--- src/rtl/arb_pkg.sv ---
// Shared constants and state encoding for the 8-way round-robin arbiter.
package arb_pkg;
    localparam int NUM_REQ = 8;
    localparam int IDX_W   = 3;

    typedef enum logic {
        ARB_IDLE,
        ARB_BUSY
    } arb_state_e;
endpackage

--- src/rtl/onehot_dec3to8.sv ---
// Combinational 3-to-8 one-hot decoder: out = 1 << in.
module onehot_dec3to8
    import arb_pkg::*;
(
    input  logic [IDX_W-1:0]   in,
    output logic [NUM_REQ-1:0] out
);
    localparam logic [NUM_REQ-1:0] ONE = NUM_REQ'(1);

    assign out = ONE << in;
endmodule

--- src/rtl/rr_arbiter8.sv ---
// Round-robin arbiter for 8 requesters with grant held until the owner releases.
// Optional forced revocation after TIMEOUT_CYCLES is enabled with `define ARB_TIMEOUT_EN.
module rr_arbiter8
    import arb_pkg::*;
#(
    parameter int TIMEOUT_CYCLES = 16
) (
    input  logic         clk,
    input  logic         rst_n,
    input  logic [7:0]   req,
    output logic [7:0]   gnt,
    output logic         gnt_valid,
    output logic [2:0]   gnt_idx,
    output logic         timeout
);
    if (TIMEOUT_CYCLES < 2) begin : g_bad_cfg
        $error("rr_arbiter8: TIMEOUT_CYCLES must be >= 2");
    end

    arb_state_e           state_q, state_d;
    logic [IDX_W-1:0]     ptr_q, ptr_d;
    logic [IDX_W-1:0]     idx_q, idx_d;
    logic                 valid_q, valid_d;
    logic                 timeout_q, timeout_d;
    logic                 new_grant;
    logic                 expire;
    logic [NUM_REQ-1:0]   idx_oh;
    logic [NUM_REQ-1:0]   other;

    // First set bit of r, searching upward from p and wrapping 7 -> 0.
    function automatic logic [IDX_W-1:0] rr_pick(input logic [NUM_REQ-1:0] r,
                                                 input logic [IDX_W-1:0]   p);
        logic [IDX_W-1:0] cand;
        logic             found;
        rr_pick = p;
        found   = 1'b0;
        for (int i = 0; i < NUM_REQ; i++) begin
            cand = p + IDX_W'(i);
            if (!found && r[cand]) begin
                rr_pick = cand;
                found   = 1'b1;
            end
        end
    endfunction

    onehot_dec3to8 u_dec (
        .in  (idx_q),
        .out (idx_oh)
    );

    assign other = req & ~idx_oh;

`ifdef ARB_TIMEOUT_EN
    localparam int CNT_W = (TIMEOUT_CYCLES > 2) ? $clog2(TIMEOUT_CYCLES) : 1;

    logic [CNT_W-1:0] cnt_q, cnt_d;

    assign expire = (cnt_q == CNT_W'(TIMEOUT_CYCLES - 1));

    // Counter restarts on every grant; past a release its value is never looked at.
    always_comb begin
        cnt_d = cnt_q;
        if (new_grant) begin
            cnt_d = '0;
        end else if (state_q == ARB_BUSY) begin
            cnt_d = cnt_q + 1'b1;
        end
    end

    always_ff @(posedge clk or negedge rst_n) begin
        if (!rst_n) begin
            cnt_q <= '0;
        end else begin
            cnt_q <= cnt_d;
        end
    end
`else
    assign expire = 1'b0;
`endif

    always_comb begin
        state_d   = state_q;
        ptr_d     = ptr_q;
        idx_d     = idx_q;
        valid_d   = valid_q;
        timeout_d = 1'b0;
        new_grant = 1'b0;
        case (state_q)
            ARB_IDLE: begin
                if (|req) begin
                    idx_d     = rr_pick(req, ptr_q);
                    valid_d   = 1'b1;
                    state_d   = ARB_BUSY;
                    new_grant = 1'b1;
                end
            end
            ARB_BUSY: begin
                // A revocation is handled exactly like a release, owner excluded via 'other'.
                if (!req[idx_q] || expire) begin
                    ptr_d     = idx_q + 1'b1;
                    timeout_d = req[idx_q];
                    if (|other) begin
                        idx_d     = rr_pick(other, idx_q + 1'b1);
                        new_grant = 1'b1;
                    end else begin
                        valid_d = 1'b0;
                        state_d = ARB_IDLE;
                    end
                end
            end
            default: begin
                state_d = ARB_IDLE;
                valid_d = 1'b0;
            end
        endcase
    end

    always_ff @(posedge clk or negedge rst_n) begin
        if (!rst_n) begin
            state_q   <= ARB_IDLE;
            ptr_q     <= '0;
            idx_q     <= '0;
            valid_q   <= 1'b0;
            timeout_q <= 1'b0;
        end else begin
            state_q   <= state_d;
            ptr_q     <= ptr_d;
            idx_q     <= idx_d;
            valid_q   <= valid_d;
            timeout_q <= timeout_d;
        end
    end

    assign gnt       = valid_q ? idx_oh : '0;
    assign gnt_valid = valid_q;
    assign gnt_idx   = idx_q;
    assign timeout   = timeout_q;
endmodule

--- config.mk ---
export PLATFORM = asap7
export DESIGN_NAME = rr_arbiter8
export DESIGN_NICKNAME = d
export VERILOG_FILES = /design/src/rtl/arb_pkg.sv /design/src/rtl/onehot_dec3to8.sv /design/src/rtl/rr_arbiter8.sv
export SDC_FILE = /design/constraint.sdc
export NUM_CORES = 1
export LEC_CHECK = 0
export ABC_AREA = 1
export BUFFER_PORTS_ARGS = -buffer_cell BUFx4_ASAP7_75t_R
export CAP_MARGIN = 20
export CORE_AREA = 0.8 0.8 11.1 8.7
export CORNER = WC
export DETAILED_ROUTE_END_ITERATION = 10
export DIE_AREA = 0 0 11.9 9.5
export MAX_ROUTING_LAYER = M5
export PLACE_DENSITY = 0.74
export SLEW_MARGIN = 20
export SYNTH_ARGS = -nofsm -noshare
export SYNTH_HDL_FRONTEND = slang
export SYNTH_SLANG_ARGS = --single-unit
--- constraint.sdc ---
# times in ps, capacitances in fF
create_clock -name clk -period 1530 [get_ports clk]
set_clock_uncertainty 5 [all_clocks]
set_input_delay 229.5 -clock clk [delete_from_list [all_inputs] [get_ports clk]]
set_output_delay 229.5 -clock clk [all_outputs]
set_load 3 [all_outputs]
==> metrics.md, run 1 <==
| Metric | Value |
|---|---|
| CTS clk-pin slew, worst paths | `24 ps` |
| Largest net degree at the start of global routing | `25` |
| Residual DRC count | `0` |
| Hold Path Class | `flop to flop` |
| CP delay by family, top | `simple AND/OR/NAND/NOR gates` |
| Worst path required time | `1551 ps` |
| Overflow after GRT | `0` |
| H-tree levels | `1` |
| Clk Latency, worst-skew pair | `55 ps` |
| Sequential area share after synthesis | `0.0717` |
| M3 WL | `380 um` |
| Post-DP HPWL | `684 um` |
| Slew Limit Fails | `0` |
| Sum of negative setup slack | `0 ps` |
| Final ANT Viol Nets | `0` |
| CP startpoint kind | `flop` |
| Tightest Pin Transition | `237 ps` |
| Max Cap Violations | `0` |
| CTS tree | `built` |
| Final Cycle Share | `0.473` |
| Synthesized area per cell | `0.111 um2` |
| RSZ-0062 raised after global routing | `no` |
| Die Y | `9.50 um` |
| Wire length on M2 | `366 um` |
| All-Layer GR Usage | `0.122` |
| Area grow syn2layout | `4.76%` |
| Placed instance count | `449` |
| Clock Sink Count | `8` |
| Crit path DAT | `745 ps` |
| Post-CTS Resized | `0` |
| DR WL M4 | `52 um` |
| Avg Vias per Cell | `7.03` |
| Period minus WS final | `723 ps` |
| Via count | `3179` |
| YS warnings | `1` |
| Cell breakdown of the critical path | `BUFx2, INVx4, NOR2x1, NOR2x1, NAND2x2, NAND2x1, NAND2x1, OAI21x1, INVx2, AND3x1, NOR2x2, NAND2x1, AO21x2, NAND2x1, OAI21x1` |
| Non-filler cells, final | `452` |
| DR pass1 iterations | `3` |
| Placement Rows | `29` |
| Root Driver | `BUFx2` |
| Max stage delay on crit path | `110 ps` |
| Synthesized netlist cell count | `381` |
| Final hold vios | `0` |
| Die Area | `113 um2` |
| # nets final | `406` |
| Port Buffer Count | `21` |
| Initial core utilization | `0.527` |
| CP bufs+invs | `3` |
| Top FF cell, synth | `DFFASRHQNx1` |
| First-pass GRT wire length | `1.39 mm` |
| Longest Clk Path Bufs | `2` |
| Status | `complete, no violations` |
| Asr flop ratio synth | `1.00` |
| Final Setup Violations | `0` |
| Worst path slowest cell | `BUFx2` |
| Final wirelength | `805 um` |
| Slew HR | `0.261` |
| Seq cells post-synth | `8` |
| GPL Wtd Cong | `0.627` |
| DR WL/cell | `1.78 um` |
| 1st-iter DRT viols | `32` |
| CP most frequent cell | `NAND2x1` |
| Netlist Area Pre-Place | `42.3 um2` |
| Die width | `11.9 um` |
| CP Capture Type | `flop` |
| Fmax | `1.38 GHz` |
| IO Count | `23` |
| WS Path Type | `flop to flop` |
| Number of global-route vias before repair | `3013` |
| Share of cells above drive strength 1 | `0.223` |
| Hold buffers post-CTS | `0` |
| Clock buffer count from CTS | `3` |
| Crit-path max FO | `24` |
| Post-CTS Setup Bufs | `0` |
| Netlist cell types | `38` |
| Core ar. | `80.3 um2` |
| Antenna diodes | `0` |
[cell usage in the layout (no fill, tap or decap), types with 9 or more instances in the layout]
| master | synthesis | final |
|---|---|---|
| NOR2x1 | 48 | 48 |
| NOR2x2 | 9 | 9 |
| OA21x2 | 12 | 12 |
| INVx1 | 35 | 35 |
| AO21x1 | 17 | 17 |
| NAND2x1 | 50 | 50 |
| AOI21x1 | 51 | 51 |
| AND3x1 | 13 | 13 |
| OAI21x1 | 47 | 47 |
| BUFx4 | 0 | 21 |
[area by class of cell]
type	instances	area [um2]
Multi-Input combinational cell	303	34.1
Tap cell	58	1.69
Clock buffer	3	0.219
Inverter	46	2.39
Fill cell	478	36.0
Tie cell	9	0.394
Sequential cell	8	3.03
Timing Repair Buffer	25	2.43
[metrics by stage]
stage | setup slack (ps) | hold WS, ps | utilization | area (um2)
6_report | 807 | 140 | 0.552 | 44.3
5_1_grt | 770 | 145 | 0.552 | 44.3
4_1_cts | 808 | 140 | 0.552 | 44.3
3_5_place_dp | 808 | 140 | 0.549 | 44.1
3_3_place_gp | 816 | 137 | 0.549 | 44.1
2_1_floorplan | 864 | 131 | - | 42.6
[final timing paths]
path | startpoint | to | slack, ps | cells past startpoint
setup / recovery | gnt_idx[0] | gnt_idx[0] | 807 | 15
hold / removal | state_q | gnt_valid | 140 | 1
setup reg to reg | gnt_idx[0] | gnt_idx[0] | 807 | 15
hold reg to reg | state_q | gnt_valid | 140 | 1
max in group asynchronous | rst_n | ptr_q[1] | 1335 | 1
min in group asynchronous | rst_n | gnt_valid | 168 | 1
[sequential cells by signal, indices dropped and copies added, names as in the netlist]
| register | count |
|---|---|
| gnt_idx | 3 |
| gnt_valid | 1 |
| ptr_q | 3 |
| state_q | 1 |
[synthesized netlist by cell type (all sizes together), types with 2 or more instances]
cell type / n / share of area
NOR2: 57 / 0.13
NAND2: 53 / 0.11
AOI21: 51 / 0.14
OAI21: 47 / 0.13
INV: 46 / 0.057
BUF: 22 / 0.062
AO21: 18 / 0.038
AND3: 13 / 0.027
OA21: 12 / 0.029
NAND3: 10 / 0.050
NOR3: 10 / 0.047
DFFASRHQN: 8 / 0.072
XOR2: 8 / 0.030
AND2: 6 / 0.012
AO22: 5 / 0.016
AOI211: 4 / 0.017
AND4: 2 / 0.0048
XNOR2: 2 / 0.0076
[kinds of logic after synthesis]
group	Yosys count	synth area share
buf+inv	68	0.119
other cells	2	0.00207
flops	8	0.0717
simple gates	153	0.391
fa+ha+maj	1	0.00310
xor+xnor	10	0.0379
compound gates	139	0.376
[layer usage]
metal  vias up  share of wire  GRT usage
M5           0         0.0062    0.00529
M1        1275              -          -
M7           -              0          -
M3         128           0.47      0.183
M2        1766           0.45      0.254
M6           0              0          -
M4          10          0.065     0.0116
Power of run 1 is left out: the tool's default activity adds up to more than one toggle a clock period on the data nets, which glitch-free logic cannot reach.
==> run 2: changes to the inputs <==
--- a/config.mk
+++ b/config.mk
@@ -5,15 +5,15 @@
 export SDC_FILE = /design/constraint.sdc
 export NUM_CORES = 1
 export LEC_CHECK = 0
-export ABC_AREA = 1
+export ABC_AREA = 0
 export BUFFER_PORTS_ARGS = -buffer_cell BUFx4_ASAP7_75t_R
 export CAP_MARGIN = 20
-export CORE_AREA = 0.8 0.8 11.1 8.7
+export CORE_AREA = 0.8 0.8 9.6 7.7
 export CORNER = WC
 export DETAILED_ROUTE_END_ITERATION = 10
-export DIE_AREA = 0 0 11.9 9.5
+export DIE_AREA = 0 0 10.4 8.5
 export MAX_ROUTING_LAYER = M5
-export PLACE_DENSITY = 0.74
+export PLACE_DENSITY = 0.75
 export SLEW_MARGIN = 20
 export SYNTH_ARGS = -nofsm -noshare
 export SYNTH_HDL_FRONTEND = slang
==> constraint.sdc (replaced) <==
# times in ps, capacitances in fF
create_clock -name clk -period 680 [get_ports clk]
set_clock_uncertainty 5 [all_clocks]
set_input_delay 102 -clock clk [delete_from_list [all_inputs] [get_ports clk]]
set_output_delay 102 -clock clk [all_outputs]
set_load 3 [all_outputs]
==> run 2 against run 1 <==
Final area down 22%; die area shrank 22%; via count fell by 10%; flip-flop and latch count unchanged; wire length decreased by 14%; synthesized area fell by 26%; hold slack worse by 99 ps; count of clock-buffer cells in the layout unchanged; synthesized cell count shrank 24%; critical path depth decreased by 6; fmax rose by 11%; non-clock buffer count up 10; critical endpoint is now gnt_idx[1]; largest cell class unchanged.
==> metrics.md, run 2 <==
| Metric | Value |
|---|---|
| Worst path slowest cell | `DFFASRHQNx1` |
| Longest Clk Path Bufs | `2 (unchanged)` |
| Netlist Area Pre-Place | `31.2 um2 (-26%)` |
| Sum of negative setup slack | `0 ps (unchanged)` |
| Yosys top cell by area | `OA211x2` |
| First-pass GRT wire length | `1.15 mm (-18%)` |
| Final Cycle Share | `0.956 (+0.483)` |
| Residual DRC count | `0 (unchanged)` |
| CP delay by family, top | `simple AND/OR/NAND/NOR gates` |
| Final hold vios | `0 (unchanged)` |
| Netlist cell types | `40 (+5.3%)` |
| Share of cells above drive strength 1 | `0.379 (+0.156)` |
| Largest net degree at the start of global routing | `41 (+64%)` |
| Commonest non-fill, non-tap cells in the layout | `NAND2x1 (33), OA211x2 (30), INVx1 (23), OR3x1 (22), BUFx4 (21)` |
| Hold buffers post-CTS | `0 (unchanged)` |
| Final wirelength | `696 um (-14%)` |
| Final Setup Violations | `0 (unchanged)` |
| Yosys top cell area share | `0.112 (-0.0285)` |
| Sequential area share after synthesis | `0.0972 (+0.0255)` |
| Cell breakdown of the critical path | `INVx1, OA211x2, OR3x1, AND4x1, AND4x1, AOI221x1, AO21x1, AO21x1, AOI22x1` |
| Avg Vias per Cell | `7.83 (+11%)` |
| Slew Limit Fails | `0 (unchanged)` |
| Post-synth top cells | `NAND2x1 (33), OA211x2 (30), INVx1 (23)` |
| Antenna diodes | `0 (unchanged)` |
| Period minus WS final | `650 ps (-73.3 ps)` |
| Most common cell after layout, fill and taps aside | `NAND2x1` |
| Core ar. | `59.0 um2 (-26%)` |
| Worst path required time | `698 ps (-853 ps)` |
| WS Path Type | `flop to flop` |
| Synthesized netlist cell count | `288 (-24%)` |
| Die Area | `88.4 um2 (-22%)` |
| Top FF cell, synth | `DFFASRHQNx1` |
| Max Cap Violations | `0 (unchanged)` |
| Hold Path Class | `input pin to async pin` |
| Placement Rows | `25 (-14%)` |
| Port Buffer Count | `21 (unchanged)` |
| Placed instance count | `361 (-20%)` |
| Clk Latency, worst-skew pair | `55 ps (about the same)` |
| 1st-iter DRT viols | `62 (+94%)` |
| Area contributors post-synth | `OA211x2 (11%), DFFASRHQNx1 (9.7%), NAND2x1 (9.2%)` |
| CP Capture Type | `flop` |
| CTS tree | `built` |
| Clock buffer count from CTS | `3 (unchanged)` |
| GPL Wtd Cong | `0.637 (+1.7%)` |
| Final ANT Viol Nets | `0 (unchanged)` |
| RSZ-0062 raised after global routing | `no` |
| DR WL/cell | `1.91 um (+7.4%)` |
| Die width | `10.4 um (-13%)` |
| Initial core utilization | `0.529 (+0.00214)` |
| Status | `complete, no violations` |
| IO Count | `23 (unchanged)` |
| Area grow syn2layout | `11.1%` |
| Count leader, synth | `NAND2x1` |
| Post-CTS Setup Bufs | `0 (unchanged)` |
| H-tree levels | `1 (unchanged)` |
| Slew HR | `0.500 (+0.240)` |
| Root Driver | `BUFx2` |
| Via count | `2850 (-10%)` |
| Crit-path max FO | `11 (-54%)` |
| CTS clk-pin slew, worst paths | `25 ps (about the same)` |
| Asr flop ratio synth | `1.00 (unchanged)` |
| Clock Sink Count | `8 (unchanged)` |
| Fmax | `1.54 GHz (+11%)` |
| Max stage delay on crit path | `135 ps (+24 ps)` |
| Post-CTS Resized | `0 (unchanged)` |
| Post-DP HPWL | `566 um (-17%)` |
| Overflow after GRT | `0 (unchanged)` |
| All-Layer GR Usage | `0.127 (+0.00479)` |
| Tightest Pin Transition | `160 ps (-76.8 ps)` |
| Seq cells post-synth | `8 (unchanged)` |
| Non-filler cells, final | `364 (-19%)` |
| CP bufs+invs | `1 (-2)` |
| Number of global-route vias before repair | `2483 (-18%)` |
| Crit path DAT | `668 ps (-77 ps)` |
| Die Y | `8.50 um (-11%)` |
| DR pass1 iterations | `4 (+1)` |
| YS warnings | `1 (unchanged)` |
| Synthesized area per cell | `0.108 um2 (-2.4%)` |
| CP startpoint kind | `flop` |
| # nets final | `326 (-20%)` |
-- run 2: cells by family (layout without fill, tap and decap cells) --
family                     count (synthesis)  count (layout)  share of synthesized area
DFF                                        8               8                     0.0972
other                                      2               9                    0.00280
buffers and inverters                     45              64                      0.100
AOI/OAI and AO/OA                        105             105                      0.396
adders and majority gates                  1               1                    0.00420
and+or+nand+nor                          115             115                      0.338
xor gates and xnor gates                  12              12                     0.0617
-- run 2: cell type report --
| cell class | instances | area (um2) |
|---|---|---|
| Multi-Input combinational cell | 233 | 25.0 |
| Fill cell | 338 | 24.4 |
| Timing Repair Buffer | 35 | 3.38 |
| Sequential cell | 8 | 3.03 |
| Tap cell | 50 | 1.46 |
| Inverter | 26 | 1.22 |
| Tie cell | 9 | 0.394 |
| Clock buffer | 3 | 0.219 |
-- run 2: layer usage --
metal / vias up / share of wire / GRT usage / wire (um)
M6: 0 / 0 / - / 0
M3: 216 / 0.46 / 0.189 / 318
M1: 1108 / - / - / -
M5: 0 / 0.0086 / 0.00951 / 6
M4: 13 / 0.11 / 0.0127 / 80
M2: 1513 / 0.42 / 0.258 / 290
M7: - / 0 / - / 0
-- run 2: stage by stage --
stage / area, um2 / setup WS (ps) / hold slack [ps] / utilization
after floorplan: 31.5 / 99.5 / 68.8 / -
after global placement: 34.5 / 52.5 / 102 / 0.583
after detailed placement: 34.5 / 37.5 / 103 / 0.583
after CTS: 34.7 / 35.6 / 41.1 / 0.587
after global routing: 34.7 / 6.31 / 38.9 / 0.587
final: 34.7 / 29.9 / 40.5 / 0.587
-- run 2: worst paths after layout --
kind                            startpoint  slack [ps]          to  cells past startpoint
worst max-delay path              ptr_q[0]          30  gnt_idx[1]                      9
worst min-delay path                 rst_n          41   gnt_valid                      1
worst min register to register     state_q         134   gnt_valid                      1
min in group clk                   state_q         134   gnt_valid                      1
max in group asynchronous            rst_n         614    ptr_q[2]                      1
worst max register to register    ptr_q[0]          30  gnt_idx[1]                      9
Power of run 2 is left out for the same reason.
